==> src/rtl/spi_pkg.sv <==
// Shared SPI lab definitions: receiver FSM state encoding and default frame geometry.
package spi_pkg;

  typedef enum logic [1:0] {
    IDLE  = 2'd0,
    SETUP = 2'd1,
    HIGH  = 2'd2,
    LOW   = 2'd3
  } state_t;

  localparam int DEF_DATA_W  = 8;
  localparam int DEF_CLK_DIV = 4;

endpackage

==> src/rtl/read_from_slave_if.sv <==
// SPI receive-side bus: frame request, serial lines and received-word outputs.
// Handshake: rx_valid is a single-cycle strobe with no ready; rx_data is valid
// whenever rx_valid is high and holds until the next completed frame. start is
// a level request and is only looked at while the receiver is idle.
interface read_from_slave_if #(
  parameter int DATA_W = 8
);
  logic              start;
  logic              MISO;
  logic              SLK;
  logic              CS;
  logic              busy;
  logic [DATA_W-1:0] rx_data;
  logic              rx_valid;

  // Receiver side (the SPI master that clocks the slave).
  modport master (
    input  start,
    input  MISO,
    output SLK,
    output CS,
    output busy,
    output rx_data,
    output rx_valid
  );

  // Environment side: requests frames, drives MISO, consumes the word.
  modport slave (
    output start,
    output MISO,
    input  SLK,
    input  CS,
    input  busy,
    input  rx_data,
    input  rx_valid
  );
endinterface

==> src/rtl/read_from_slave_sync2.sv <==
// Two-flop synchronizer for the asynchronous MISO line, reset to 0.
module sync2 (
  input  logic clk,
  input  logic rst,
  input  logic d,
  output logic q
);
  logic meta;

  // Two back-to-back flops to settle metastability.
  always_ff @(posedge clk or posedge rst) begin
    if (rst) begin
      meta <= 1'b0;
      q    <= 1'b0;
    end else begin
      meta <= d;
      q    <= meta;
    end
  end
endmodule

==> src/rtl/read_from_slave.sv <==
// SPI master receiver: on start, raises CS, emits DATA_W SLK pulses and shifts
// MISO in MSB first on each SLK fall, then strobes rx_valid with the word.
// Optional build macro SPI_MISO_SYNC_EN inserts a two-flop MISO synchronizer
// (requires CLK_DIV >= 3 so the synced bit is stable at the sample edge).
module read_from_slave
  import spi_pkg::*;
#(
  parameter int CLK_DIV = DEF_CLK_DIV,
  parameter int DATA_W  = DEF_DATA_W
) (
  input  logic               clk,
  input  logic               rst,
  read_from_slave_if.master  bus,
  output state_t             dbg_state
);
  localparam int PH_W = $clog2(CLK_DIV + 1);
  localparam int BC_W = $clog2(DATA_W + 1);

  state_t            state;
  logic [PH_W-1:0]   phase;
  logic [BC_W-1:0]   bitcnt;
  logic [DATA_W-1:0] shreg;
  logic              miso_s;
  logic              phase_end;

`ifdef SPI_MISO_SYNC_EN
  // The synchronizer adds two cycles of delay, which must fit inside one SLK
  // high phase so the sampled bit belongs to the current pulse.
  if (CLK_DIV < 3) begin : g_clk_div_check
    $error("read_from_slave: CLK_DIV must be >= 3 with SPI_MISO_SYNC_EN");
  end

  sync2 u_sync (
    .clk (clk),
    .rst (rst),
    .d   (bus.MISO),
    .q   (miso_s)
  );
`else
  assign miso_s = bus.MISO;
`endif

  assign phase_end = (phase == PH_W'(CLK_DIV - 1));
  assign dbg_state = state;

  // Frame FSM with phase/bit counters, shift register and registered outputs.
  always_ff @(posedge clk or posedge rst) begin
    if (rst) begin
      state        <= IDLE;
      phase        <= '0;
      bitcnt       <= '0;
      shreg        <= '0;
      bus.SLK      <= 1'b0;
      bus.CS       <= 1'b0;
      bus.busy     <= 1'b0;
      bus.rx_data  <= '0;
      bus.rx_valid <= 1'b0;
    end else begin
      bus.rx_valid <= 1'b0;
      case (state)
        IDLE: begin
          if (bus.start) begin
            state    <= SETUP;
            phase    <= '0;
            bitcnt   <= '0;
            bus.CS   <= 1'b1;
            bus.busy <= 1'b1;
            bus.SLK  <= 1'b0;
          end
        end
        SETUP: begin
          if (phase_end) begin
            state   <= HIGH;
            phase   <= '0;
            bus.SLK <= 1'b1;
          end else begin
            phase <= phase + PH_W'(1);
          end
        end
        HIGH: begin
          if (phase_end) begin
            // SLK falls here: this is the MISO sample point.
            state   <= LOW;
            phase   <= '0;
            bus.SLK <= 1'b0;
            shreg   <= {shreg[DATA_W-2:0], miso_s};
            bitcnt  <= bitcnt + BC_W'(1);
          end else begin
            phase <= phase + PH_W'(1);
          end
        end
        LOW: begin
          if (phase_end) begin
            phase <= '0;
            if (bitcnt < BC_W'(DATA_W)) begin
              state   <= HIGH;
              bus.SLK <= 1'b1;
            end else begin
              state        <= IDLE;
              bus.CS       <= 1'b0;
              bus.busy     <= 1'b0;
              bus.rx_data  <= shreg;
              bus.rx_valid <= 1'b1;
            end
          end else begin
            phase <= phase + PH_W'(1);
          end
        end
        default: state <= IDLE;
      endcase
    end
  end
endmodule

==> src/flat_wrapper.sv <==
// flat-port wrapper written by rule: the top's interface ports become plain ports
module read_from_slave_flat import spi_pkg::*;
#(
  parameter int CLK_DIV = DEF_CLK_DIV,
  parameter int DATA_W  = DEF_DATA_W
)
  (clk, rst, dbg_state, bus_start, bus_MISO, bus_SLK, bus_CS, bus_busy, bus_rx_data, bus_rx_valid);
  read_from_slave_if #(.DATA_W(DATA_W)) bus_i ();
  input  logic clk;
  input  logic rst;
  output state_t dbg_state;
  input wire logic [$bits(bus_i.start)-1:0] bus_start;
  input wire logic [$bits(bus_i.MISO)-1:0] bus_MISO;
  output wire logic [$bits(bus_i.SLK)-1:0] bus_SLK;
  output wire logic [$bits(bus_i.CS)-1:0] bus_CS;
  output wire logic [$bits(bus_i.busy)-1:0] bus_busy;
  output wire logic [$bits(bus_i.rx_data)-1:0] bus_rx_data;
  output wire logic [$bits(bus_i.rx_valid)-1:0] bus_rx_valid;
  assign bus_i.start = bus_start;
  assign bus_i.MISO = bus_MISO;
  assign bus_SLK = bus_i.SLK;
  assign bus_CS = bus_i.CS;
  assign bus_busy = bus_i.busy;
  assign bus_rx_data = bus_i.rx_data;
  assign bus_rx_valid = bus_i.rx_valid;
  read_from_slave #(.CLK_DIV(CLK_DIV), .DATA_W(DATA_W)) u_core (.clk(clk), .rst(rst), .bus(bus_i), .dbg_state(dbg_state));
endmodule
==> config.mk <==
export PLATFORM = asap7
export DESIGN_NAME = read_from_slave_flat
export DESIGN_NICKNAME = d
export VERILOG_FILES = /design/src/rtl/spi_pkg.sv /design/src/rtl/read_from_slave_if.sv /design/src/rtl/read_from_slave_sync2.sv /design/src/rtl/read_from_slave.sv /design/src/flat_wrapper.sv
export SDC_FILE = /design/constraint.sdc
export NUM_CORES = 1
export LEC_CHECK = 0
export BUFFER_PORTS_ARGS = -buffer_cell BUFx2_ASAP7_75t_R
export CAP_MARGIN = 20
export CORE_UTILIZATION = 55
export CORNER = WC
export CTS_CLUSTER_DIAMETER = 8
export DETAILED_ROUTE_END_ITERATION = 8
export PLACE_DENSITY = 0.84
export SLEW_MARGIN = 10
export SYNTH_ARGS = -nofsm -noshare
export SYNTH_HDL_FRONTEND = slang
export SYNTH_SLANG_ARGS = --single-unit
export TNS_END_PERCENT = 20
==> constraint.sdc <==
# times in ps, capacitances in fF
create_clock -name clk -period 465 [get_ports clk]
set_clock_uncertainty 10 [all_clocks]
set_input_delay 23.25 -clock clk [delete_from_list [all_inputs] [get_ports clk]]
set_output_delay 23.25 -clock clk [all_outputs]
set_load 1 [all_outputs]
==> results_tabular.tex, run 1 <==
\begin{tabular}{lr}
\hline
Metric & Value \\
\hline
\multicolumn{2}{l}{\textbf{Routing}} \\
First-iteration detailed-routing DRC count & 37 \\
Amount of wire on M3 after detailed routing & 150 um \\
DRC viols & 0 \\
Via count & 1231 \\
Routed via count divided by cell count & 5.67 \\
DRT Wirelength & 286 um \\
Routed M4 length & 28 um \\
Drt first pass iters & 2 \\
Routed length on M2 & 100 um \\
Top routing layer used & M5 \\
Routed length per placed instance & 1.32 um \\
Number of antenna-violating nets in the routed design & 0 \\
\multicolumn{2}{l}{\textbf{Final layout}} \\
Fraction of layout instances using a drive strength above 1 & 0.326 \\
P\&R area growth vs syn & 20.3\% \\
Final non-filler cell total & 217 \\
Multi-input gate area & 6.77 um2 \\
Final standard cell utilization of the core & 0.694 \\
Combined flip-flop and latch cell area & 10.6 um2 \\
Fill cells & 171 \\
Number of nets in the final layout & 180 \\
Number of diodes & 0 \\
\multicolumn{2}{l}{\textbf{Floorplan}} \\
I/O pin count & 18 \\
Number of placement rows & 21 \\
Floorplan die area & 62.2 um2 \\
DIE WIDTH & 7.89 um \\
Die Y & 7.89 um \\
Floorplan Core Area & 33.1 um2 \\
Starting density of the core & 0.577 \\
\multicolumn{2}{l}{\textbf{Global routing}} \\
Remaining global-route overflow & 0 \\
Global-route wire length before repair & 488 um \\
Global Route Usage Sum & 0.0619 \\
Via count of the first global-routing pass & 1129 \\
Pin count of the biggest net entering global routing & 29 \\
\multicolumn{2}{l}{\textbf{Yosys}} \\
Most frequently used cell type in the post-synthesis netlist & DFFASRHQNx1 \\
Top-area cell type share of the netlist area & 0.557 \\
Warnings from Yosys & 1 \\
Largest cells by area after synthesis & DFFASRHQNx1 56\%, NAND2x1 6.4\%, OA21x2 5.4\%, AOI21x1 4.3\%, AND2x2 4.1\% \\
Total of flip-flops plus latches after synthesis & 28 \\
Cell count after synthesis & 125 \\
Cell type with the largest total area after synthesis & DFFASRHQNx1 \\
XOR/XNOR share of the synthesized area & 0 \\
Most instantiated flip-flop cell in the synthesis netlist & DFFASRHQNx1 \\
Share of the synthesized area in compound gates (AO/OA/AOI/OAI) & 0.150 \\
Share of synthesized cell area in full adder, half adder and majority cells & 0 \\
Sequential area share after synthesis & 0.557 \\
Post-synthesis async set-or-reset flop share & 1.00 \\
Avg Synthesized Cell Area & 0.153 um2 \\
Post-synthesis simple-gate area fraction & 0.205 \\
Most numerous cell types in the synthesized netlist & 28 x DFFASRHQNx1, 17 x INVx1, 14 x NAND2x1 \\
Cell area after synthesis & 19.1 um2 \\
Combinational family with the most area after synthesis & simple AND/OR/NAND/NOR gates \\
Number of distinct library cells after synthesis & 26 \\
\multicolumn{2}{l}{\textbf{Clocking}} \\
H-tree levels & 1 \\
Clock Latency Late Sink & 77 ps \\
Library cell used as clock root buffer & BUFx2 \\
Clock tree from TritonCTS & done \\
Number of buffers inserted to repair setup after CTS & 0 \\
Longest Clk Path Bufs & 2 \\
CTS sink count & 28 \\
Clock-pin slew on the worst setup and hold paths & 74 ps \\
Post-CTS resize count & 0 \\
Total CTS buffers & 3 \\
\multicolumn{2}{l}{\textbf{Setup path}} \\
Biggest fanout along the worst timing path & 18 \\
Nature of the critical path startpoint & register \\
Data required time of the worst path & 507 ps \\
Worst path top cell family by delay & flip-flops \\
Kind of critical path & register to register \\
Master of the slowest instance on the critical path & DFFASRHQNx1 \\
Buffers \& Inverters on Critical Path & 2 \\
Kind of end point of the critical path & register \\
WP data arrival & 459 ps \\
Biggest cell delay along the critical path & 129 ps \\
Cell-by-cell trace of the critical path & BUFx2 -> OR3x1 -> OR2x2 -> INVx2 -> OA21x2 \\
\multicolumn{2}{l}{\textbf{STA}} \\
Worst Max-Slew Pin Slew & 189 ps \\
Tcrit/Tclk final & 0.896 \\
Final slew viol count & 0 \\
Relative max-transition margin & 0.410 \\
Worst hold-check slack & 7.84 ps \\
Peak clock frequency supported by timing & 2.40 GHz \\
Shortest period the worst path allows & 417 ps \\
Total Negative Setup Slacks & 0 ps \\
Hold violation count in the final report & 0 \\
RSZ-0062 raised after global routing & false \\
Final setup violation count & 0 \\
\multicolumn{2}{l}{\textbf{Power and ir drop}} \\
Static Leak & 194 nW \\
Power per cell area & 10500 nW/um2 \\
Peak supply drop & 0.00716 V \\
Total power consumption of the routed design & 0.000240 W \\
\multicolumn{2}{l}{\textbf{Job}} \\
Number of max-cap violations & 0 \\
\multicolumn{2}{l}{\textbf{Place}} \\
Post-detail-place hpwl & 217 um \\
Number of cells in the design after placement & 208 \\
RD Place Congestion & 0.478 \\
Count of input and output buffers & 17 \\
\multicolumn{2}{l}{\textbf{Run status}} \\
Result of the run & finished clean \\
\multicolumn{2}{l}{\textbf{Hold path}} \\
Min-delay worst type & input pin to register \\
\hline
\end{tabular}
[what timing repair did]
action                                  in CTS  in global routing
hold endpoints to repair                    34                  1
endpoints found under the setup margin       0                  0
hold buffers                                 4                  1
[state kept, by name, summed over array words and instances (netlist names)]
name and count:
u_core.dbg_state 2, u_core.bitcnt 4, u_core.bus.rx_data 8, u_core.bus.rx_valid 1, u_core.bus.SLK 1, u_core.shreg 8
u_core.phase 3, u_core.bus.CS 1
[logic make-up after synthesis]
family / count (synthesis)
AND/OR/NAND/NOR: 42
other: 1
AO/OA/AOI/OAI: 27
flip-flops: 28
buffers and inverters: 27
[cells in the final DEF, fill, tap and decap left out, types with 2 or more instances in the layout]
master / count
AND3x1: 5
DFFASRHQNx1: 28
TIEHIx1: 28
OAI21x1: 3
OA21x2: 10
BUFx2: 29
NAND2x1: 14
AO21x1: 5
AO32x1: 2
INVx3: 2
AOI21x1: 7
INVx1: 17
NOR2x1: 2
OR3x1: 4
INVx2: 2
AND2x2: 9
AND4x2: 2
[per-layer routing]
metal  track usage  vias up
M5          0.0166        0
M4          0.0208       11
M6               0        0
M1               -      473
M7               0        -
M2           0.133      679
M3           0.132       68
[metrics by stage]
step | instance area, um2 | setup slack [ps]
floorplan | 20.3 | 78.8
global placement | 22.3 | 66.5
detailed placement | 22.3 | 59.6
CTS | 22.9 | 51.5
global route | 22.9 | 29.8
finish | 22.9 | 48.5
[power breakdown]
part           internal [W]  switching, W
registers         0.0000928     0.0000215
clock network    0.00000606     0.0000164
logic             0.0000544     0.0000491
[worst register-to-register path, stage by stage, from the launching register on]
cell and delay [ps]:
DFFASRHQNx1 129, BUFx2 51, OR3x1 50, OR2x2 42
INVx2 56, OA21x2 54
[final cells by class]
type / instances / area share
tap: 42 / 0.0534
tie: 28 / 0.0534
inverter: 20 / 0.0407
clock buffer: 3 / 0.00953
clock inverter: 1 / 0.00318
timing repair buffer: 26 / 0.0826
sequential: 28 / 0.463
multi-input combinational: 69 / 0.295
[final timing paths]
kind	slack [ps]	cells past startpoint	to	from
max	48	5	u_core.bus.rx_data[2]$_DFFE_PP0P_	u_core.dbg_state[0]$_DFFE_PP0P_
min	8	4	u_core.shreg[0]$_DFFE_PP0P_	bus_MISO
max reg2reg	48	5	u_core.bus.rx_data[2]$_DFFE_PP0P_	u_core.dbg_state[0]$_DFFE_PP0P_
min reg2reg	73	1	u_core.bus.CS$_DFFE_PP0P_	u_core.bus.CS$_DFFE_PP0P_
max in group asynchronous	374	4	u_core.bitcnt[2]$_DFFE_PP0P_	rst
min in group asynchronous	18	4	u_core.bus.rx_data[6]$_DFFE_PP0P_	rst
No activity file was read; power rests on OpenSTA's default activity.
==> inputs of run 2 (changes only) <==
--- a/config.mk
+++ b/config.mk
@@ -5,13 +5,14 @@
 export SDC_FILE = /design/constraint.sdc
 export NUM_CORES = 1
 export LEC_CHECK = 0
+export ABC_AREA = 1
 export BUFFER_PORTS_ARGS = -buffer_cell BUFx2_ASAP7_75t_R
 export CAP_MARGIN = 20
 export CORE_UTILIZATION = 55
 export CORNER = WC
 export CTS_CLUSTER_DIAMETER = 8
 export DETAILED_ROUTE_END_ITERATION = 8
-export PLACE_DENSITY = 0.84
+export PLACE_DENSITY = 0.83
 export SLEW_MARGIN = 10
 export SYNTH_ARGS = -nofsm -noshare
 export SYNTH_HDL_FRONTEND = slang
==> results_tabular.tex, run 2 <==
\begin{tabular}{lr}
\hline
Metric & Value \\
\hline
\multicolumn{2}{l}{\textbf{Run status}} \\
Result of the run & finished clean \\
\multicolumn{2}{l}{\textbf{Setup path}} \\
Biggest fanout along the worst timing path & 19 (+1) \\
Worst Reg2Reg Path Length in Cells & 4 (-1) \\
Kind of critical path & register to register \\
WP data arrival & 431 ps (-28 ps) \\
Data required time of the worst path & 497 ps (-10 ps) \\
Nature of the critical path startpoint & register \\
Master of the slowest instance on the critical path & DFFASRHQNx1 \\
Cell-by-cell trace of the critical path & OR3x2 -> NOR2x2 -> NAND2x1 -> OAI21x1 \\
Biggest cell delay along the critical path & 144 ps (+15 ps) \\
Kind of end point of the critical path & register \\
\multicolumn{2}{l}{\textbf{Routing}} \\
Via count & 1187 (-3.6\%) \\
Routed via count divided by cell count & 5.07 (-11\%) \\
Number of antenna-violating nets in the routed design & 0 (unchanged) \\
Routed length per placed instance & 1.26 um (-4.7\%) \\
First-iteration detailed-routing DRC count & 15 (-59\%) \\
DRC viols & 0 (unchanged) \\
Drt first pass iters & 2 (unchanged) \\
DRT Wirelength & 294 um (+2.8\%) \\
\multicolumn{2}{l}{\textbf{Yosys}} \\
Largest cells by area after synthesis & DFFASRHQNx1 51\%, OAI21x1 12\%, NAND2x1 8.9\%, INVx1 6.1\%, AOI21x1 4.0\% \\
Share of the synthesized area in compound gates (AO/OA/AOI/OAI) & 0.195 (+0.0449) \\
Sequential area share after synthesis & 0.514 (-0.0428) \\
Post-synthesis simple-gate area fraction & 0.198 (-0.00729) \\
Warnings from Yosys & 1 (unchanged) \\
Cell area after synthesis & 20.7 um2 (+8.3\%) \\
Cell type with the largest total area after synthesis & DFFASRHQNx1 \\
Post-synthesis async set-or-reset flop share & 1.00 (unchanged) \\
Most frequently used cell type in the post-synthesis netlist & INVx1 \\
Share of synthesized cell area in full adder, half adder and majority cells & 0 (unchanged) \\
Most numerous cell types in the synthesized netlist & 29 x INVx1, 28 x DFFASRHQNx1, 22 x OAI21x1 \\
Top-area cell type share of the netlist area & 0.514 (-0.0428) \\
Combinational family with the most area after synthesis & simple AND/OR/NAND/NOR gates \\
Number of distinct library cells after synthesis & 19 (-27\%) \\
Cell count after synthesis & 140 (+12\%) \\
Avg Synthesized Cell Area & 0.148 um2 (-3.3\%) \\
XOR/XNOR share of the synthesized area & 0 (unchanged) \\
Most instantiated flip-flop cell in the synthesis netlist & DFFASRHQNx1 \\
Total of flip-flops plus latches after synthesis & 28 (unchanged) \\
\multicolumn{2}{l}{\textbf{Place}} \\
Number of cells in the design after placement & 226 (+8.7\%) \\
Count of input and output buffers & 17 (unchanged) \\
Post-detail-place hpwl & 237 um (+9.2\%) \\
RD Place Congestion & 0.496 (+3.9\%) \\
Pre-CTS setup slack & 75.1 ps (+15.6 ps) \\
\multicolumn{2}{l}{\textbf{Global routing}} \\
Remaining global-route overflow & 0 (unchanged) \\
Via count of the first global-routing pass & 1202 (+6.5\%) \\
Pin count of the biggest net entering global routing & 29 (unchanged) \\
Global Route Usage Sum & 0.0612 (-0.000627) \\
Global-route wire length before repair & 517 um (+5.9\%) \\
\multicolumn{2}{l}{\textbf{Power and ir drop}} \\
Switching Share & 0.445 (+0.0835) \\
Static Leak & 230 nW (+19\%) \\
Internal power & 0.000127 W (-17\%) \\
Peak supply drop & 0.00274 V (-62\%) \\
Switching power & 0.000102 W (+18\%) \\
Power share of the sequential group & 0.435 (-0.041) \\
Clock Power Share & 0.086 (-0.007) \\
Power per cell area & 9370 nW/um2 (-11\%) \\
Comb power frac & 0.478 (+0.047) \\
\multicolumn{2}{l}{\textbf{Job}} \\
Number of max-cap violations & 0 (unchanged) \\
\multicolumn{2}{l}{\textbf{Final layout}} \\
Largest registers & u\_core.bus.rx\_data x8, u\_core.shreg x8, u\_core.bitcnt x4 \\
Fraction of layout instances using a drive strength above 1 & 0.216 (-0.110) \\
Number of diodes & 0 (unchanged) \\
P\&R area growth vs syn & 18.8\% \\
Fill cells & 196 (+15\%) \\
Final non-filler cell total & 234 (+7.8\%) \\
Commonest non-fill, non-tap cell in the layout & INVx1 \\
Highest-count cells in the layout ignoring fill and taps & 29 x INVx1, 28 x DFFASRHQNx1, 28 x TIEHIx1 \\
Number of nets in the final layout & 196 (+8.9\%) \\
\multicolumn{2}{l}{\textbf{Clocking}} \\
Clock Latency Late Sink & 74 ps (-4 ps) \\
Library cell used as clock root buffer & BUFx2 \\
Total CTS buffers & 3 (unchanged) \\
Longest Clk Path Bufs & 2 (unchanged) \\
Post-CTS resize count & 0 (unchanged) \\
Clock-pin slew on the worst setup and hold paths & 63 ps (-11 ps) \\
H-tree levels & 1 (unchanged) \\
CTS sink count & 28 (unchanged) \\
Clock tree from TritonCTS & done \\
\multicolumn{2}{l}{\textbf{Floorplan}} \\
Die Y & 8.13 um (+3.0\%) \\
Starting density of the core & 0.570 (-0.00674) \\
Floorplan die area & 66.1 um2 (+6.2\%) \\
DIE WIDTH & 8.13 um (+3.0\%) \\
Floorplan Core Area & 36.2 um2 (+9.6\%) \\
Number of placement rows & 22 (+4.8\%) \\
I/O pin count & 18 (unchanged) \\
\multicolumn{2}{l}{\textbf{Hold path}} \\
Min-delay worst type & input pin to register \\
Instance count along the most critical hold path & 5 (+1) \\
\multicolumn{2}{l}{\textbf{STA}} \\
Total Negative Setup Slacks & 0 ps (unchanged) \\
Worst Max-Slew Pin Slew & 186 ps (-2.56 ps) \\
Final slew viol count & 0 (unchanged) \\
Shortest period the worst path allows & 399 ps (-17.8 ps) \\
Peak clock frequency supported by timing & 2.51 GHz (+4.5\%) \\
Hold violation count in the final report & 0 (unchanged) \\
Relative max-transition margin & 0.418 (+0.00801) \\
Tcrit/Tclk final & 0.858 (-0.0383) \\
Final setup violation count & 0 (unchanged) \\
Post-route setup slack & 66.3 ps (+17.8 ps) \\
RSZ-0062 raised after global routing & false \\
\hline
\end{tabular}
## run 2: changes by cell type after synthesis, moves of 5 or more
cell     delta
AND2x2      -6
AND3x1      -5
INVx1      +12
NAND2x1     +7
NOR2x1      +6
OA21x2      -8
OAI21x1    +19
## run 2: critical path, delay by kind of cell (launching register included)
| family | cells | cell delay (ps) |
|---|---|---|
| flops | 1 | 144 |
| compound gates | 1 | 18 |
| simple gates | 3 | 193 |
## run 2: cell families after synthesis
| logic type | count (synthesis) |
|---|---|
| other | 1 |
| and+or+nand+nor | 41 |
| DFF | 28 |
| buffers and inverters | 34 |
| AOI/OAI and AO/OA | 36 |
## run 2: final timing paths
path                                                 start                           endpoint  slack, ps
setup / recovery           u_core.dbg_state[1]$_DFFE_PP0P_  u_core.bus.rx_data[7]$_DFFE_PP0P_         66
hold / removal                                    bus_MISO        u_core.shreg[0]$_DFFE_PP0P_          8
setup reg to reg           u_core.dbg_state[1]$_DFFE_PP0P_  u_core.bus.rx_data[7]$_DFFE_PP0P_         66
hold reg to reg                u_core.shreg[5]$_DFFE_PP0P_        u_core.shreg[6]$_DFFE_PP0P_         63
max in group asynchronous                              rst  u_core.bus.rx_data[1]$_DFFE_PP0P_        372
min in group asynchronous                              rst  u_core.bus.rx_data[6]$_DFFE_PP0P_         21
## run 2: stage by stage
| step | area [um2] | utilization | hold WS (ps) | total power, W |
|---|---|---|---|---|
| after detailed placement | 24.0 | 0.661 | 48.6 | 0.000212 |
| after global placement | 24.0 | 0.661 | 47.9 | 0.000209 |
| after CTS | 24.5 | 0.677 | 5.48 | 0.000232 |
| after global routing | 24.5 | 0.677 | 2.93 | 0.000240 |
| final | 24.5 | 0.677 | 7.54 | 0.000230 |
| after floorplan | 21.8 | - | 20.3 | 0.000194 |
## run 2: timing repair
item	in CTS	in global routing
hold endpoints to repair	34	0
setup buffers	0	0
hold buffers	5	0
## run 2: area by class of cell
| class | instances | area (um2) | area share |
|---|---|---|---|
| Tap cell | 44 | 1.28 | 0.0523 |
| Sequential cell | 28 | 10.6 | 0.433 |
| Timing Repair Buffer | 23 | 1.68 | 0.0683 |
| Clock buffer | 3 | 0.219 | 0.00891 |
| Inverter | 31 | 1.41 | 0.0576 |
| Multi-Input combinational cell | 77 | 8.11 | 0.330 |
| Tie cell | 28 | 1.22 | 0.0499 |
## run 2: power groups by stage
stage | Combinational [W] | Clock [W] | Sequential [W]
finish | 0.000110 | 0.0000198 | 0.000100
floorplan | 0.0000949 | 0 | 0.0000992
CTS | 0.000111 | 0.0000203 | 0.000100
detailed placement | 0.000110 | 0 | 0.000102
global placement | 0.000108 | 0 | 0.000101
global route | 0.000117 | 0.0000219 | 0.000102
## run 2: metal layers
layer  up-vias  wire [um]  track usage
M1         496          -            -
M4          12         18       0.0194
M6           0          0            0
M3          44        163        0.135
M7           -          0            0
M5           0         11       0.0295
M2         635        101        0.114
==> inputs of run 3 (changes only) <==
==> constraint.sdc (replaced) <==
# times in ps, capacitances in fF
create_clock -name clk -period 415 [get_ports clk]
set_clock_uncertainty 10 [all_clocks]
set_input_delay 20.75 -clock clk [delete_from_list [all_inputs] [get_ports clk]]
set_output_delay 20.75 -clock clk [all_outputs]
set_load 1 [all_outputs]
==> results_tabular.tex, run 3 (same netlist as run 2, synthesis figures left out) <==
\begin{tabular}{lr}
\hline
Metric & Value \\
\hline
\multicolumn{2}{l}{\textbf{Run status}} \\
Result of the run & finished clean \\
\multicolumn{2}{l}{\textbf{Global routing}} \\
Global Route M2 Usage & 0.121 (+0.00649) \\
Pin count of the biggest net entering global routing & 29 (unchanged) \\
Remaining global-route overflow & 0 (unchanged) \\
Via count of the first global-routing pass & 1294 (+7.7\%) \\
Global-route wire length before repair & 535 um (+3.5\%) \\
Global-route track usage on M3 & 0.138 (+0.00240) \\
Highest-utilization routing layer at the global route stage & M3 \\
Global Route Usage Sum & 0.0630 (+0.00178) \\
M4 Track Usage GR & 0.0187 (-0.000624) \\
\multicolumn{2}{l}{\textbf{Setup path}} \\
WP data arrival & 434 ps (+3 ps) \\
Data required time of the worst path & 452 ps (-45 ps) \\
Cell-by-cell trace of the critical path & OR3x2 -> NOR2x2 -> BUFx2 \\
Buffers \& Inverters on Critical Path & 1 (+1) \\
Worst Reg2Reg Path Length in Cells & 3 (-1) \\
Nature of the critical path startpoint & register \\
Logic depth of the worst path, buffers included & 3 (-1) \\
Biggest fanout along the worst timing path & 17 (-2) \\
Master of the slowest instance on the critical path & DFFASRHQNx1 \\
Worst path top cell family by delay & simple AND/OR/NAND/NOR gates \\
Kind of end point of the critical path & register \\
Kind of critical path & register to register \\
Biggest cell delay along the critical path & 144 ps (about the same) \\
\multicolumn{2}{l}{\textbf{STA}} \\
Relative max-transition margin & 0.413 (-0.00536) \\
Final slew viol count & 0 (unchanged) \\
Hold violation count in the final report & 0 (unchanged) \\
Final setup violation count & 0 (unchanged) \\
Shortest period the worst path allows & 397 ps (-1.92 ps) \\
Tcrit/Tclk final & 0.956 (+0.0987) \\
Worst Max-Slew Pin Slew & 188 ps (+1.71 ps) \\
RSZ-0062 raised after global routing & false \\
Peak clock frequency supported by timing & 2.52 GHz (+0.48\%) \\
Total Negative Setup Slacks & 0 ps (unchanged) \\
\multicolumn{2}{l}{\textbf{Clocking}} \\
Clock Latency Late Sink & 76 ps (+2 ps) \\
Total CTS buffers & 3 (unchanged) \\
Clock-pin slew on the worst setup and hold paths & 68 ps (+5 ps) \\
H-tree levels & 1 (unchanged) \\
Longest Clk Path Bufs & 2 (unchanged) \\
Post-CTS resize count & 0 (unchanged) \\
Library cell used as clock root buffer & BUFx2 \\
Clock tree from TritonCTS & done \\
CTS sink count & 28 (unchanged) \\
\multicolumn{2}{l}{\textbf{Place}} \\
Count of input and output buffers & 17 (unchanged) \\
Post-detail-place hpwl & 227 um (-4.1\%) \\
RD Place Congestion & 0.501 (+0.87\%) \\
\multicolumn{2}{l}{\textbf{Routing}} \\
Routed M4 length & 19 um (+5.6\%) \\
First-iteration detailed-routing DRC count & 18 (+3) \\
Number of antenna-violating nets in the routed design & 0 (unchanged) \\
Routed length on M2 & 101 um (unchanged) \\
Routed length per placed instance & 1.23 um (-1.9\%) \\
DRC viols & 0 (unchanged) \\
Routed via count divided by cell count & 5.21 (+2.6\%) \\
Amount of wire on M3 after detailed routing & 159 um (-2.5\%) \\
Drt first pass iters & 2 (unchanged) \\
Via count & 1234 (+4.0\%) \\
DRT Wirelength & 292 um (-0.68\%) \\
\multicolumn{2}{l}{\textbf{Floorplan}} \\
DIE WIDTH & 8.13 um (unchanged) \\
Die Y & 8.13 um (unchanged) \\
Floorplan Core Area & 36.2 um2 (unchanged) \\
I/O pin count & 18 (unchanged) \\
Floorplan die area & 66.1 um2 (unchanged) \\
Number of placement rows & 22 (unchanged) \\
Starting density of the core & 0.570 (unchanged) \\
\multicolumn{2}{l}{\textbf{Final layout}} \\
Fraction of layout instances using a drive strength above 1 & 0.228 (+0.0122) \\
Commonest non-fill, non-tap cell in the layout & INVx1 \\
P\&R area growth vs syn & 20.2\% \\
Highest-count cells in the layout ignoring fill and taps & 29 x INVx1, 28 x BUFx2, 28 x DFFASRHQNx1, 28 x TIEHIx1, 22 x OAI21x1 \\
Largest registers & u\_core.bus.rx\_data x8, u\_core.shreg x8, u\_core.bitcnt x4 \\
Number of diodes & 0 (unchanged) \\
Number of nets in the final layout & 199 (+1.5\%) \\
\multicolumn{2}{l}{\textbf{Power and ir drop}} \\
Peak supply drop & 0.00347 V (+27\%) \\
Power per cell area & 10500 nW/um2 (+12\%) \\
Static Leak & 237 nW (+3.0\%) \\
Total power consumption of the routed design & 0.000262 W (+14\%) \\
\multicolumn{2}{l}{\textbf{Hold path}} \\
Min-delay worst type & input pin to register \\
Instance count along the most critical hold path & 5 (unchanged) \\
\multicolumn{2}{l}{\textbf{Job}} \\
Number of max-cap violations & 0 (unchanged) \\
\hline
\end{tabular}
==> run 3: final timing paths <==
path / startpoint / slack, ps / to
max in group asynchronous: rst / 325 / u_core.shreg[2]$_DFFE_PP0P_
hold reg to reg: u_core.shreg[1]$_DFFE_PP0P_ / 66 / u_core.shreg[2]$_DFFE_PP0P_
setup reg to reg: u_core.dbg_state[1]$_DFFE_PP0P_ / 18 / u_core.bus.rx_valid$_DFF_PP0_
setup / recovery: u_core.dbg_state[1]$_DFFE_PP0P_ / 18 / u_core.bus.rx_valid$_DFF_PP0_
hold / removal: bus_MISO / 5 / u_core.shreg[0]$_DFFE_PP0P_
min in group asynchronous: rst / 20 / u_core.bitcnt[0]$_DFFE_PP0P_
==> run 3: report_power, final <==
part	total, W	internal (W)	switching, W
clock	0.0000230	0.00000589	0.0000171
combinational	0.000127	0.0000521	0.0000743
sequential	0.000112	0.0000878	0.0000243
==> run 3: tightest hold or removal path, cell delays in order <==
cell	delay, ps
BUFx2	23
BUFx2	27
BUFx2	28
NOR2x1	16
AOI21x1	12
==> run 3: metal layers <==
layer / up-vias / share of wire
M7: - / 0
M1: 501 / -
M3: 52 / 0.54
M2: 667 / 0.35
M6: 0 / 0
M4: 14 / 0.065
M5: 0 / 0.041
==> run 3: area by class of cell <==
class	count	area (um2)
Inverter	31	1.41
Tap cell	44	1.28
Tie cell	28	1.22
Clock buffer	3	0.219
Sequential cell	28	10.6
Fill cell	191	11.4
Timing Repair Buffer	26	1.97
Multi-Input combinational cell	77	8.11
==> run 3: repair_timing <==
action / in CTS / in global routing
setup buffers: 0 / 0
endpoints found under the hold margin: 34 / 0
hold buffers: 5 / 0
==> run 3: per-stage QoR <==
stage | hold WS [ps] | cell area (um2) | utilization | std cells | setup WS, ps
floorplan | 17.8 | 21.8 | - | 167 | 67.8
global placement | 46.0 | 24.2 | 0.669 | 229 | 38.3
detailed placement | 48.9 | 24.2 | 0.669 | 229 | 32.1
CTS | 3.70 | 24.8 | 0.685 | 237 | 20.5
global route | 0.199 | 24.8 | 0.685 | 237 | 9.03
finish | 4.59 | 24.8 | 0.685 | 237 | 18.2
